### config.mk
export PLATFORM = ihp-sg13g2
export DESIGN_NAME = gamecube_responder
export DESIGN_NICKNAME = d
export VERILOG_FILES = /design/src/rtl/gc_pkg.sv /design/src/rtl/gc_line_sync.sv /design/src/rtl/gamecube_responder.sv
export SDC_FILE = /design/constraint.sdc
export NUM_CORES = 1
export LEC_CHECK = 0
export BUFFER_PORTS_ARGS = -buffer_cell sg13g2_buf_2
export CORE_MARGIN = 30
export CORE_UTILIZATION = 35
export DETAILED_ROUTE_END_ITERATION = 12
export PLACE_DENSITY_LB_ADDON = 0.15
export SLEW_MARGIN = 40
export SYNTH_ARGS = -nofsm -noshare
export SYNTH_HDL_FRONTEND = slang
export SYNTH_HIERARCHICAL = 1
export SYNTH_SLANG_ARGS = --single-unit
### constraint.sdc
create_clock -name clk -period 2.4 [get_ports clk]
set_input_delay 0 -clock clk [delete_from_list [all_inputs] [get_ports clk]]
set_output_delay 0 -clock clk [all_outputs]
set_load 0.005 [all_outputs]
### src/rtl/gc_pkg.sv
// Shared joybus definitions: opcodes, reply sizes, FSM states and framing helpers.
package gc_pkg;

  localparam logic [7:0]  GC_CMD_ID     = 8'h00;
  localparam logic [7:0]  GC_CMD_POLL   = 8'h40;
  localparam logic [7:0]  GC_CMD_ORIGIN = 8'h41;
  localparam logic [7:0]  GC_CMD_RESET  = 8'hFF;

  localparam logic [23:0] GC_ID_WORD    = 24'h090000;

  localparam logic [6:0]  GC_LEN_ID     = 7'd24;
  localparam logic [6:0]  GC_LEN_POLL   = 7'd64;
  localparam logic [6:0]  GC_LEN_ORIGIN = 7'd80;
  localparam int          GC_REPLY_MAX  = 80;

  // Symbols on the wire per command, stop symbol included
  localparam logic [6:0]  GC_SYMS_POLL  = 7'd25;
  localparam logic [6:0]  GC_SYMS_SHORT = 7'd9;

  typedef enum logic [2:0] {
    S_IDLE,
    S_RX,
    S_GAP,
    S_TX,
    S_STOP,
    S_FLUSH
  } gc_state_t;

  function automatic logic gc_opcode_legal(input logic [7:0] op);
    return (op == GC_CMD_ID) || (op == GC_CMD_POLL) ||
           (op == GC_CMD_ORIGIN) || (op == GC_CMD_RESET);
  endfunction

  function automatic logic [6:0] gc_cmd_syms(input logic [7:0] op);
    return (op == GC_CMD_POLL) ? GC_SYMS_POLL : GC_SYMS_SHORT;
  endfunction

  function automatic logic [6:0] gc_reply_len(input logic [7:0] op);
    logic [6:0] len;
    case (op)
      GC_CMD_ID, GC_CMD_RESET: len = GC_LEN_ID;
      GC_CMD_POLL:             len = GC_LEN_POLL;
      GC_CMD_ORIGIN:           len = GC_LEN_ORIGIN;
      default:                 len = 7'd0;
    endcase
    return len;
  endfunction

endpackage

### src/rtl/gc_line_sync.sv
// Two-flop synchronizer for the open-drain joybus line with registered edge pulses.
module gc_line_sync (
  input  logic clk,
  input  logic reset_n,
  input  logic data_in,
  output logic line,
  output logic fall,
  output logic rise
);

  logic meta_reg;
  logic sync_reg;
  logic prev_reg;

  assign line = sync_reg;

  // Resynchronise the line (idles high) and flag each transition for one cycle
  always_ff @(posedge clk) begin
    if (!reset_n) begin
      meta_reg <= 1'b1;
      sync_reg <= 1'b1;
      prev_reg <= 1'b1;
      fall     <= 1'b0;
      rise     <= 1'b0;
    end else begin
      meta_reg <= data_in;
      sync_reg <= meta_reg;
      prev_reg <= sync_reg;
      fall     <= prev_reg & ~sync_reg;
      rise     <= ~prev_reg & sync_reg;
    end
  end

endmodule

### src/rtl/gamecube_responder.sv
// Controller end of the joybus link: decodes console commands and replies with pad state.
module gamecube_responder
  import gc_pkg::*;
#(
  parameter int CLKS_PER_US   = 100,
  parameter int RESP_DELAY_US = 4,
  parameter int TIMEOUT_US    = 8
) (
  input  logic       clk,
  input  logic       reset_n,
  input  logic       data_in,
  output logic       data_oe,
  input  logic       btn_a,
  input  logic       btn_b,
  input  logic       btn_x,
  input  logic       btn_y,
  input  logic       btn_start,
  input  logic       btn_l,
  input  logic       btn_r,
  input  logic       btn_z,
  input  logic       d_up,
  input  logic       d_down,
  input  logic       d_right,
  input  logic       d_left,
  input  logic [7:0] joy_x,
  input  logic [7:0] joy_y,
  input  logic [7:0] c_x,
  input  logic [7:0] c_y,
  input  logic [7:0] trig_l,
  input  logic [7:0] trig_r,
  output logic       cmd_valid,
  output logic [7:0] cmd_byte,
  output logic       rumble,
  output logic       busy,
  output logic       rx_err
);

  localparam int BIT_CYC = 4 * CLKS_PER_US;
  localparam int TO_CYC  = TIMEOUT_US * CLKS_PER_US;
  localparam int GAP_CYC = RESP_DELAY_US * CLKS_PER_US;
  localparam int MAX_A   = (BIT_CYC > TO_CYC) ? BIT_CYC : TO_CYC;
  localparam int MAX_CYC = (MAX_A > GAP_CYC) ? MAX_A : GAP_CYC;
  localparam int TW      = $clog2(MAX_CYC + 1);

  localparam logic [TW-1:0] BIT_LAST  = TW'(BIT_CYC - 1);
  localparam logic [TW-1:0] TO_LAST   = TW'(TO_CYC - 1);
  localparam logic [TW-1:0] GAP_LAST  = TW'(GAP_CYC - 1);
  localparam logic [TW-1:0] ONE_LOW   = TW'(CLKS_PER_US);
  localparam logic [TW-1:0] ZERO_LOW  = TW'(3 * CLKS_PER_US);
  localparam logic [TW-1:0] SYM_SPLIT = TW'(2 * CLKS_PER_US);

  logic line;
  logic fall;
  logic rise;

  gc_line_sync u_sync (
    .clk     (clk),
    .reset_n (reset_n),
    .data_in (data_in),
    .line    (line),
    .fall    (fall),
    .rise    (rise)
  );

  gc_state_t               state;
  logic [TW-1:0]           timer;
  logic [6:0]              bit_cnt;
  logic [6:0]              rx_shift;
  logic [7:0]              opcode;
  logic [GC_REPLY_MAX-1:0] tx_shift;
  logic [6:0]              tx_len;
  logic [GC_REPLY_MAX-1:0] reply_word;
  logic [63:0]             pad_state;
  logic                    sym;
  logic [TW-1:0]           tx_low;

  assign busy = (state != S_IDLE);

  // A short low pulse is a '1'; the timer holds low time minus one at the rise
  assign sym = (timer < SYM_SPLIT);

  // Stop symbol and '1' bits share the short low time
  assign tx_low = ((state == S_STOP) || tx_shift[GC_REPLY_MAX-1]) ? ONE_LOW : ZERO_LOW;

  assign pad_state = {3'b000, btn_start, btn_y, btn_x, btn_b, btn_a,
                      1'b1, btn_l, btn_r, btn_z, d_up, d_down, d_right, d_left,
                      joy_x, joy_y, c_x, c_y, trig_l, trig_r};

  // Left-aligned reply for the accepted opcode; origin tail is the zero padding
  always_comb begin
    reply_word = '0;
    case (opcode)
      GC_CMD_ID, GC_CMD_RESET:   reply_word = {GC_ID_WORD, 56'h0};
      GC_CMD_POLL, GC_CMD_ORIGIN: reply_word = {pad_state, 16'h0000};
      default:                   reply_word = '0;
    endcase
  end

  // Main protocol FSM: command receive, response gap, bit-serial reply, stop
  always_ff @(posedge clk) begin
    if (!reset_n) begin
      state     <= S_IDLE;
      timer     <= '0;
      bit_cnt   <= '0;
      rx_shift  <= '0;
      opcode    <= '0;
      tx_shift  <= '0;
      tx_len    <= '0;
      data_oe   <= 1'b0;
      cmd_valid <= 1'b0;
      cmd_byte  <= '0;
      rumble    <= 1'b0;
      rx_err    <= 1'b0;
    end else begin
      cmd_valid <= 1'b0;
      rx_err    <= 1'b0;
      case (state)
        S_IDLE: begin
          data_oe <= 1'b0;
          if (fall) begin
            state   <= S_RX;
            timer   <= '0;
            bit_cnt <= '0;
          end
        end
        S_RX: begin
          if (rise) begin
            timer    <= '0;
            bit_cnt  <= bit_cnt + 7'd1;
            rx_shift <= {rx_shift[5:0], sym};
            if (bit_cnt == 7'd7) begin
              opcode <= {rx_shift, sym};
              if (!gc_opcode_legal({rx_shift, sym})) begin
                rx_err <= 1'b1;
                state  <= S_FLUSH;
              end
            end else if (bit_cnt >= 7'd8 && bit_cnt == gc_cmd_syms(opcode) - 7'd1) begin
              // Rise closing the stop symbol: rx_shift[0] is the last data bit
              cmd_valid <= 1'b1;
              cmd_byte  <= opcode;
              if (opcode == GC_CMD_POLL) rumble <= rx_shift[0];
              state     <= S_GAP;
            end
          end else if (fall) begin
            timer <= '0;
          end else if (timer == TO_LAST) begin
            rx_err <= 1'b1;
            state  <= S_IDLE;
          end else begin
            timer <= timer + TW'(1);
          end
        end
        S_FLUSH: begin
          // Leave only after the line has been quietly high for a full timeout
          if (fall || rise || !line) begin
            timer <= '0;
          end else if (timer == TO_LAST) begin
            timer <= '0;
            state <= S_IDLE;
          end else begin
            timer <= timer + TW'(1);
          end
        end
        S_GAP: begin
          if (timer == GAP_LAST) begin
            state    <= S_TX;
            timer    <= '0;
            bit_cnt  <= '0;
            tx_shift <= reply_word;
            tx_len   <= gc_reply_len(opcode);
            data_oe  <= 1'b1;
          end else begin
            timer <= timer + TW'(1);
          end
        end
        S_TX, S_STOP: begin
          if (timer == BIT_LAST) begin
            timer <= '0;
            if (state == S_STOP) begin
              state   <= S_IDLE;
              data_oe <= 1'b0;
            end else begin
              data_oe  <= 1'b1;
              tx_shift <= {tx_shift[GC_REPLY_MAX-2:0], 1'b0};
              bit_cnt  <= bit_cnt + 7'd1;
              if (bit_cnt == tx_len - 7'd1) state <= S_STOP;
            end
          end else begin
            timer   <= timer + TW'(1);
            data_oe <= ((timer + TW'(1)) < tx_low);
          end
        end
        default: begin
          state   <= S_IDLE;
          data_oe <= 1'b0;
        end
      endcase
    end
  end

endmodule

==> results of run 1 <==
worst max-delay path by stage:
stage	from	endpoint	slack, ns	cells past startpoint
after floorplan	timer[3]	tx_shift[18]	1.01	10
after global placement	timer[3]	tx_shift[58]	0.58	7
after detailed placement	timer[3]	tx_shift[59]	0.51	7
after CTS	timer[3]	tx_shift[59]	0.51	7
after global routing	timer[3]	tx_shift[59]	0.35	7
final	timer[3]	tx_shift[60]	0.50	7
layout make-up:
| class | instances | area, um2 |
|---|---|---|
| inverter | 23 | 127.0 |
| multi-input combinational | 486 | 4815 |
| fill | 1898 | 16720 |
| sequential | 119 | 5830 |
| tie | 119 | 863.7 |
| timing repair buffer | 209 | 2243 |
| clock inverter | 9 | 48.99 |
| clock buffer | 49 | 1504 |
where the power goes:
group | total (W) | internal (W) | switching, W
registers | 0.00272 | 0.00271 | 0.0000139
clock network | 0.00277 | 0.00198 | 0.000789
logic | 0.000346 | 0.000147 | 0.000198
total | 0.00584 | 0.00484 | 0.00100
per-layer routing:
metal,up-vias,global-route usage [%]
Metal1,3115,-
Metal4,0,0
Metal2,2573,13.93
Metal5,-,0
Metal3,112,9.016
logic make-up after synthesis:
family                    synth area share (%)
other                                   0.1263
AOI/OAI and AO/OA                        15.85
buffers and inverters                    7.247
xor gates and xnor gates                 1.263
and+or+nand+nor                          23.37
DFF                                      50.73
muxes                                    1.421
cell usage in the layout (no fill, tap or decap), types with 11 or more instances in the layout:
| cell type | synthesis | final |
|---|---|---|
| a21oi_1 | 45 | 45 |
| a221oi_1 | 63 | 63 |
| and2_1 | 18 | 18 |
| buf_1 | 41 | 65 |
| buf_16 | 0 | 16 |
| buf_2 | 15 | 81 |
| buf_8 | 6 | 34 |
| dfrbpq_1 | 119 | 119 |
| dlygate4sd3_1 | 0 | 62 |
| inv_1 | 22 | 31 |
| nand2_1 | 46 | 46 |
| nand3_1 | 14 | 14 |
| nor2_1 | 102 | 102 |
| nor3_1 | 69 | 69 |
| nor4_1 | 11 | 11 |
| o21ai_1 | 37 | 37 |
| tiehi | 2 | 119 |
repair_timing:
item                                    4_1_cts  5_1_grt
setup buffers                                 0        0
resized for setup                             0        0
endpoints found under the hold margin        64        0
hold buffers                                 62        0
endpoints found under the setup margin        0        0
per-stage QoR:
step	std cells	power, W	hold slack, ns	utilization, %
final	1014	0.005839	0.1794	48.00
after global routing	1014	0.006024	0.1715	48.00
after CTS	1014	0.005873	0.1637	48.00
after detailed placement	894	0.003023	0.1788	40.02
after global placement	894	0.003021	0.1766	40.02
after floorplan	818	0.002931	0.07329	-
worst reg2reg max path: cells and delay by family, from the launching register on:
kind / cells / stage delay (ns)
flip-flops: 1 / 0.24
AND/OR/NAND/NOR: 5 / 1.11
buffers and inverters: 2 / 0.40
==> results_dict.tcl, run 1 <==
set metrics [dict create \
    status "finished, violations left" \
    violations "max-fanout violations" \
    wl_per_cell_um 24.08 \
    hp-start "data_in" \
    final-setup-viol-count 0 \
    hpwl_mm 18.23 \
    r2r-start "timer[3]" \
    finalCritPeriodShare_pct 79.11 \
    path_delay_family "simple AND/OR/NAND/NOR gates" \
    dr.max_layer_used "Metal4" \
    synthFlopType "dfrbpq_1" \
    largest_register_ffs 64 \
    place_area_um2 12870 \
    hold_path_depth 3 \
    synth_cells 701 \
    h-tree-depth 5 \
    crit_top_cell "nor3_1" \
    maxCapViolations 0 \
    fin_setup_tns_ns 0 \
    p_leak_nw 1138 \
    rrSetupSlack_ns 0.50 \
    regMostFlops "tx_shift" \
    synth_common_cells "dfrbpq_1, nor2_1, nor3_1" \
    clk_latency_ns 0.36 \
    reg_top3 "tx_shift x64, timer x10" \
    diodes 0 \
    cp_slowest_cell "nor3_1" \
    core_area_um2 32150 \
    slew_headroom_pct 77.56 \
    numCtsBuffers 49 \
    yosys.area.top_type "dfrbpq_1" \
    drv_fanout 1 \
    cts_root_buf "buf_8" \
    cts_sinks 119 \
    wl_metal3_mm 10.73 \
    netlist_area_um2 11490 \
    grt_start_max_net_pins 17 \
    vias_per_cell 5.720 \
    nWellTaps 0 \
    start_util_pct 35.75 \
    postRouteAntennaNets 0 \
    rows 47 \
    rr_worst_depth 7 \
    crit_chain "nand4_1, or4_2, nor3_1, buf_2, buf_1, nor2_1, nor3_1" \
    metal2Wirelength_mm 13.05 \
    yosysWarningCount 4 \
    gr-total-overflow 0 \
    grt_pass1_vias 6079 \
    route.detailed.drc 0 \
    synth_most_common_cell "dfrbpq_1" \
    slowest_delay_ns 0.37 \
    area_delta_synth_final_pct 34.28 \
    finClkSkew_ns 0.006285 \
    worstPathArrival_ns 2.12 \
    gp_congestion 0.5275 \
    path_buf_inv 2 \
    fin_nets 1070 \
    hold_class "primary input to flop" \
    period_needed_ns 1.899 \
    drt_wl_total_mm 24.42 \
    finish.instance_area_um2 15430 \
    ys_seq_area_share_pct 50.73 \
    ios 76 \
    worst-setup-path-type "flop to flop" \
    clkTransAtPathRegs_ns 0.02 \
    drtIter0Drc 313 \
    cts_max_path_buffers 3 \
    slew_violations 0 \
    grt_pass1_wl_mm 38.74 \
    crit_required_ns 2.62 \
    worstMarginPinSlew_ns 0.5626 \
    place_ws_ns 0.5136 \
    cts_tree "done" \
    synth.distinct_cells 38 \
    die_h_um 241.2 \
    end_kind "flop" \
    peakVddDrop_v 0.006491 \
    die_x_um 241.2 \
    setup_slack_ns 0.5013 \
    drive_above_1_share_pct 14.00 \
    max_freq_mhz 526.7 \
    rsz0062_at_grt "false" \
    fp.dieArea_um2 58180 \
    antenna_found_initial 0 \
    syn_avg_cell_area_um2 16.39 \
    r2r_end "tx_shift[60]" \
    wl_metal4_um 636 \
    ys_seq_elements 119 \
    yosysTopAreaCellShare_pct 50.73 \
    io_buffers 75 \
    power-per-cell-area_nw_per_um2 378.4 \
    synth_area_leaders "dfrbpq_1, a221oi_1, nor2_1" \
    vias 5800 \
    startpoint_type "flop" \
    hold_viol 0 \
    cp_max_fo 7 \
    min_to "u_sync/meta_reg" \
    drtPass1Iterations 4 \
    track_usage_pct 5.614 \
]
No activity file was read; power rests on OpenSTA's default activity.
==> inputs of run 2 (changes only) <==
- ABC_AREA: not set -> 1
- clock period: 2.4 -> 1.9 ns (I/O delays scaled with it)
==> results_dict.tcl, run 2 <==
set metrics [dict create \
    vias 5584 \
    fin_setup_tns_ns 0 \
    core_area_um2 31810 \
    metal3_usage_pct 8.724 \
    finalCritPeriodShare_pct 85.74 \
    netlist_area_um2 11280 \
    grt_start_max_net_pins 17 \
    die_h_um 239.5 \
    drive_above_1_share_pct 16.33 \
    ios 76 \
    grt_pass1_wl_mm 35.97 \
    status "finished, violations left" \
    worstPathArrival_ns 1.87 \
    period_needed_ns 1.629 \
    drv_fanout 1 \
    cts_max_path_buffers 3 \
    yosysTopAreaCellShare_pct 51.68 \
    ys_seq_area_share_pct 51.68 \
    fillerInstances 1922 \
    gp_congestion 0.5175 \
    maxCapViolations 0 \
    grt_use_metal2_pct 13.06 \
    wl_metal4_um 359 \
    rows 47 \
    gr-total-overflow 0 \
    antenna_found_initial 0 \
    synth.distinct_cells 35 \
    finClkSkew_ns 0.008426 \
    end_kind "flop" \
    numCtsBuffers 49 \
    power-per-cell-area_nw_per_um2 513.3 \
    rrSetupSlack_ns 0.27 \
    place_area_um2 12620 \
    drtPass1Iterations 4 \
    hold_class "primary input to flop" \
    track_usage_pct 5.334 \
    max_freq_mhz 613.9 \
    cts_tree "done" \
    metal2Wirelength_mm 12.31 \
    vias_per_cell 5.427 \
    die_x_um 239.5 \
    largest_register_ffs 64 \
    worst-setup-path-type "flop to flop" \
    drtIter0Drc 254 \
    final_cell_mix "dfrbpq_1, tiehi, a21oi_1" \
    crit_required_ns 2.14 \
    yosysWarningCount 4 \
    peakVddDrop_v 0.03147 \
    yosys.area.top_type "dfrbpq_1" \
    hold_path_depth 3 \
    cts_root_buf "buf_8" \
    cts_sinks 119 \
    r2r-start "state[0]" \
    synth_common_cells "dfrbpq_1, a21oi_1, o21ai_1" \
    start_util_pct 35.47 \
    worstMarginPinSlew_ns 0.2747 \
    critical_path.endpoint "rumble" \
    rsz0062_at_grt "false" \
    synth_most_common_cell "dfrbpq_1" \
    synthFlopType "dfrbpq_1" \
    regMostFlops "tx_shift" \
    violations "max-fanout violations" \
    area_delta_synth_final_pct 34.58 \
    hpwl_mm 16.84 \
    final-setup-viol-count 0 \
    grt_util_metal4_pct 0 \
    synth_area_leaders "dfrbpq_1, a21oi_1, o21ai_1" \
    grt_pass1_vias 5865 \
    route.detailed.drc 0 \
    wl_per_cell_um 21.89 \
    nWellTaps 0 \
    syn_avg_cell_area_um2 16.23 \
    p_leak_nw 1125 \
    slew_headroom_pct 89.04 \
    r2r_end "rumble" \
    wl_metal3_mm 9.855 \
    io_buffers 75 \
    h-tree-depth 5 \
    clk_latency_ns 0.37 \
    reg_top3 "tx_shift x64, timer x10" \
    diodes 0 \
    cp_max_fo 6 \
    cts_resized 0 \
    ys_seq_elements 119 \
    hold_viol 0 \
    fin_nets 1085 \
    rr_worst_depth 13 \
    clkTransAtPathRegs_ns 0.03 \
    postRouteAntennaNets 0 \
    critPathLaunch "state[0]" \
    synth_cells 695 \
    gr-max-usage-layer "Metal2" \
    slew_violations 0 \
    finish.instance_area_um2 15180 \
    drt_wl_total_mm 22.53 \
    fp.dieArea_um2 57380 \
    startpoint_type "flop" \
]
-- run 2: per-stage QoR --
stage | utilization, % | power (W) | setup WS [ns] | hold slack (ns) | std cells
finish | 47.73 | 0.007793 | 0.2710 | 0.1622 | 1029
CTS | 47.73 | 0.007849 | 0.2630 | 0.1392 | 1029
global placement | 39.67 | 0.004241 | 0.2474 | 0.1632 | 909
global route | 47.73 | 0.008095 | 0.08624 | 0.1385 | 1029
detailed placement | 39.67 | 0.004234 | 0.2762 | 0.1644 | 909
floorplan | - | 0.004070 | 0.6606 | 0.06896 | 812
-- run 2: worst min-delay path by stage --
stage | end | slack, ns | start
2_1_floorplan | u_sync/prev_reg | 0.07 | reset_n
3_3_place_gp | u_sync/meta_reg | 0.16 | data_in
3_5_place_dp | u_sync/meta_reg | 0.16 | data_in
4_1_cts | u_sync/meta_reg | 0.14 | data_in
5_1_grt | u_sync/meta_reg | 0.14 | data_in
6_report | u_sync/meta_reg | 0.16 | data_in
-- run 2: cell families after synthesis --
| family | Yosys count | share of synthesized area (%) |
|---|---|---|
| AO/OA/AOI/OAI | 273 | 23.16 |
| XOR/XNOR | 6 | 0.7721 |
| buffers and inverters | 106 | 9.635 |
| flip-flops | 119 | 51.68 |
| other | 2 | 0.1287 |
| AND/OR/NAND/NOR | 189 | 14.62 |
-- run 2: per-layer routing --
layer | up-vias | part of all wire, %
Metal1 | 3068 | -
Metal2 | 2432 | 55
Metal3 | 84 | 44
Metal4 | 0 | 1.6
Metal5 | - | 0
-- run 2: timing repair --
action,CTS,global route
endpoints found under the hold margin,69,0
setup buffers,0,0
hold buffers,62,0
-- run 2: layout make-up --
cell class              instances  area, um2  share of cell area, %
repair buffers                206       2210                  14.56
clock inverters                 9      48.99                 0.3227
inverters                      59      375.6                  2.474
multi-input cells             468       4351                  28.66
clock buffers                  49       1504                  9.907
tie cells                     119      863.7                  5.688
flip-flops and latches        119       5830                  38.40
-- run 2: worst max-delay path, cell delays in order, from the launching register on --
cell and delay, ns:
dfrbpq_1 0.26, inv_4 0.06, nor2_2 0.11, inv_2 0.05, nor2_2 0.09, inv_2 0.04, nor2_2 0.11, inv_4 0.06
nor2_2 0.09, nand3_1 0.24, buf_1 0.19, nor2_2 0.07, o21ai_1 0.06, a21oi_1 0.06
-- run 2: where the power goes --
part | internal (W) | switching [W]
Clock | 0.00250 | 0.00100
Combinational | 0.000306 | 0.000485
Sequential | 0.00346 | 0.0000361
==> inputs of run 3 (changes only) <==
- PLACE_DENSITY_LB_ADDON: 0.15 -> not set
==> results_dict.tcl, run 3 (synthesis results as in run 2) <==
set metrics [dict create \
    status "finished, violations left" \
    violations "max-fanout violations" \
    critPathLaunch "timer[6]" \
    worstMarginPinSlew_ns 0.2851 \
    fin_nets 1103 \
    drtIter0Drc 284 \
    wl_metal3_mm 10.20 \
    grt_pass1_vias 5947 \
    cp_slowest_cell "dlygate4sd3_1" \
    p_leak_nw 1131 \
    core_area_um2 31810 \
    wl_per_cell_um 22.23 \
    rr_worst_depth 12 \
    dr.max_layer_used "Metal5" \
    cts_tree "done" \
    fp.dieArea_um2 57380 \
    worst-setup-path-type "flop to flop" \
    postRouteAntennaNets 0 \
    cp_max_fo 8 \
    die_x_um 239.5 \
    reg_top3 "tx_shift x64, timer x10" \
    clk_latency_ns 0.37 \
    hold_path_depth 3 \
    antenna_found_initial 0 \
    worstPathArrival_ns 1.99 \
    fillerInstances 1843 \
    drtPass1Iterations 4 \
    metal2Wirelength_mm 12.64 \
    final_cell_mix "tiehi, dfrbpq_1, a21oi_1" \
    area_delta_synth_final_pct 36.35 \
    crit_chain "inv_1, nand3_1, nor4_2, nand2_2, inv_4, nand2_2, inv_4, buf_2, buf_2, o21ai_1, a21oi_1, dlygate4sd3_1" \
    largest_register_ffs 64 \
    h-tree-depth 5 \
    rrSetupSlack_ns 0.15 \
    track_usage_pct 5.398 \
    rsz0062_at_grt "false" \
    gr-total-overflow 0 \
    startpoint_type "flop" \
    final-setup-viol-count 0 \
    layout_commonest_cell "tiehi" \
    maxCapViolations 0 \
    power-per-cell-area_nw_per_um2 505.8 \
    regMostFlops "tx_shift" \
    finalCritPeriodShare_pct 91.98 \
    vias_per_cell 5.546 \
    drt_wl_total_mm 23.28 \
    diodes 0 \
    slowest_delay_ns 0.38 \
    slew_headroom_pct 88.63 \
    drive_above_1_share_pct 16.81 \
    grt_start_max_net_pins 17 \
    r2r_end "tx_shift[31]" \
    ios 76 \
    hpwl_mm 16.89 \
    route.detailed.drc 0 \
    vias 5807 \
    holdWs_ns 0.1857 \
    start_util_pct 35.47 \
    slew_violations 0 \
    drv_fanout 1 \
    clkTransAtPathRegs_ns 0.02 \
    nWellTaps 0 \
    end_kind "flop" \
    die_h_um 239.5 \
    io_buffers 75 \
    crit_required_ns 2.14 \
    cts_max_path_buffers 3 \
    cts_sinks 119 \
    wl_metal4_um 420 \
    gp_congestion 0.5120 \
    fin_setup_tns_ns 0 \
    max_freq_mhz 572.2 \
    peakVddDrop_v 0.007915 \
    hold_class "primary input to flop" \
    hold_viol 0 \
    cts_root_buf "buf_8" \
    period_needed_ns 1.748 \
    rows 47 \
    critical_path.endpoint "tx_shift[31]" \
    finClkSkew_ns 0.009737 \
    power.total_w 0.007781 \
    grt_pass1_wl_mm 36.78 \
    r2r-start "timer[6]" \
    numCtsBuffers 49 \
]
## run 3: critical path: cells and delay by family (launching register included)
family,cells,cell delay (ns)
flip-flops,1,0.19
buffers and inverters,6,0.83
AO/OA/AOI/OAI,2,0.15
AND/OR/NAND/NOR,4,0.45
## run 3: report_power, final
part	total (W)	internal, W	switching, W
combinational	0.000795	0.000311	0.000484
sequential	0.00350	0.00346	0.0000376
clock	0.00349	0.00250	0.000985
## run 3: layout make-up
type | instances | area (um2) | share of cell area [%]
clock buffer | 49 | 1504 | 9.778
multi-input combinational | 468 | 4369 | 28.40
inverter | 59 | 377.4 | 2.453
clock inverter | 9 | 48.99 | 0.3185
timing repair buffer | 224 | 2388 | 15.52
tie | 119 | 863.7 | 5.615
sequential | 119 | 5831 | 37.91
## run 3: what timing repair did
action | 4_1_cts | 5_1_grt
gates resized for setup | 0 | 9
hold buffers | 66 | 0
setup buffers | 0 | 7
hold endpoints to repair | 61 | 0
setup endpoints to repair | 0 | 5
## run 3: metrics by stage
step / utilization [%] / cells / area (um2) / setup slack [ns]
CTS: 48.10 / 1040 / 15300 / 0.02758
finish: 48.36 / 1047 / 15380 / 0.1523
global route: 48.36 / 1047 / 15380 / 0.001074
floorplan: - / 812 / 12130 / 0.6606
detailed placement: 39.83 / 916 / 12670 / 0.3399
global placement: 39.83 / 916 / 12670 / 0.3933
## run 3: how the worst min path moves through the flow
stage             from              end  slack [ns]
6_report       data_in  u_sync/meta_reg        0.19
5_1_grt        data_in  u_sync/meta_reg        0.18
4_1_cts        data_in  u_sync/meta_reg        0.15
3_5_place_dp   data_in  u_sync/meta_reg        0.17
3_3_place_gp   data_in  u_sync/meta_reg        0.17
2_1_floorplan  reset_n  u_sync/prev_reg        0.07
## run 3: layer usage
layer | vias to the layer above | global-route usage [%]
Metal1 | 3114 | -
Metal2 | 2591 | 13.27
Metal3 | 100 | 8.759
Metal4 | 2 | 0.03008
Metal5 | - | 0
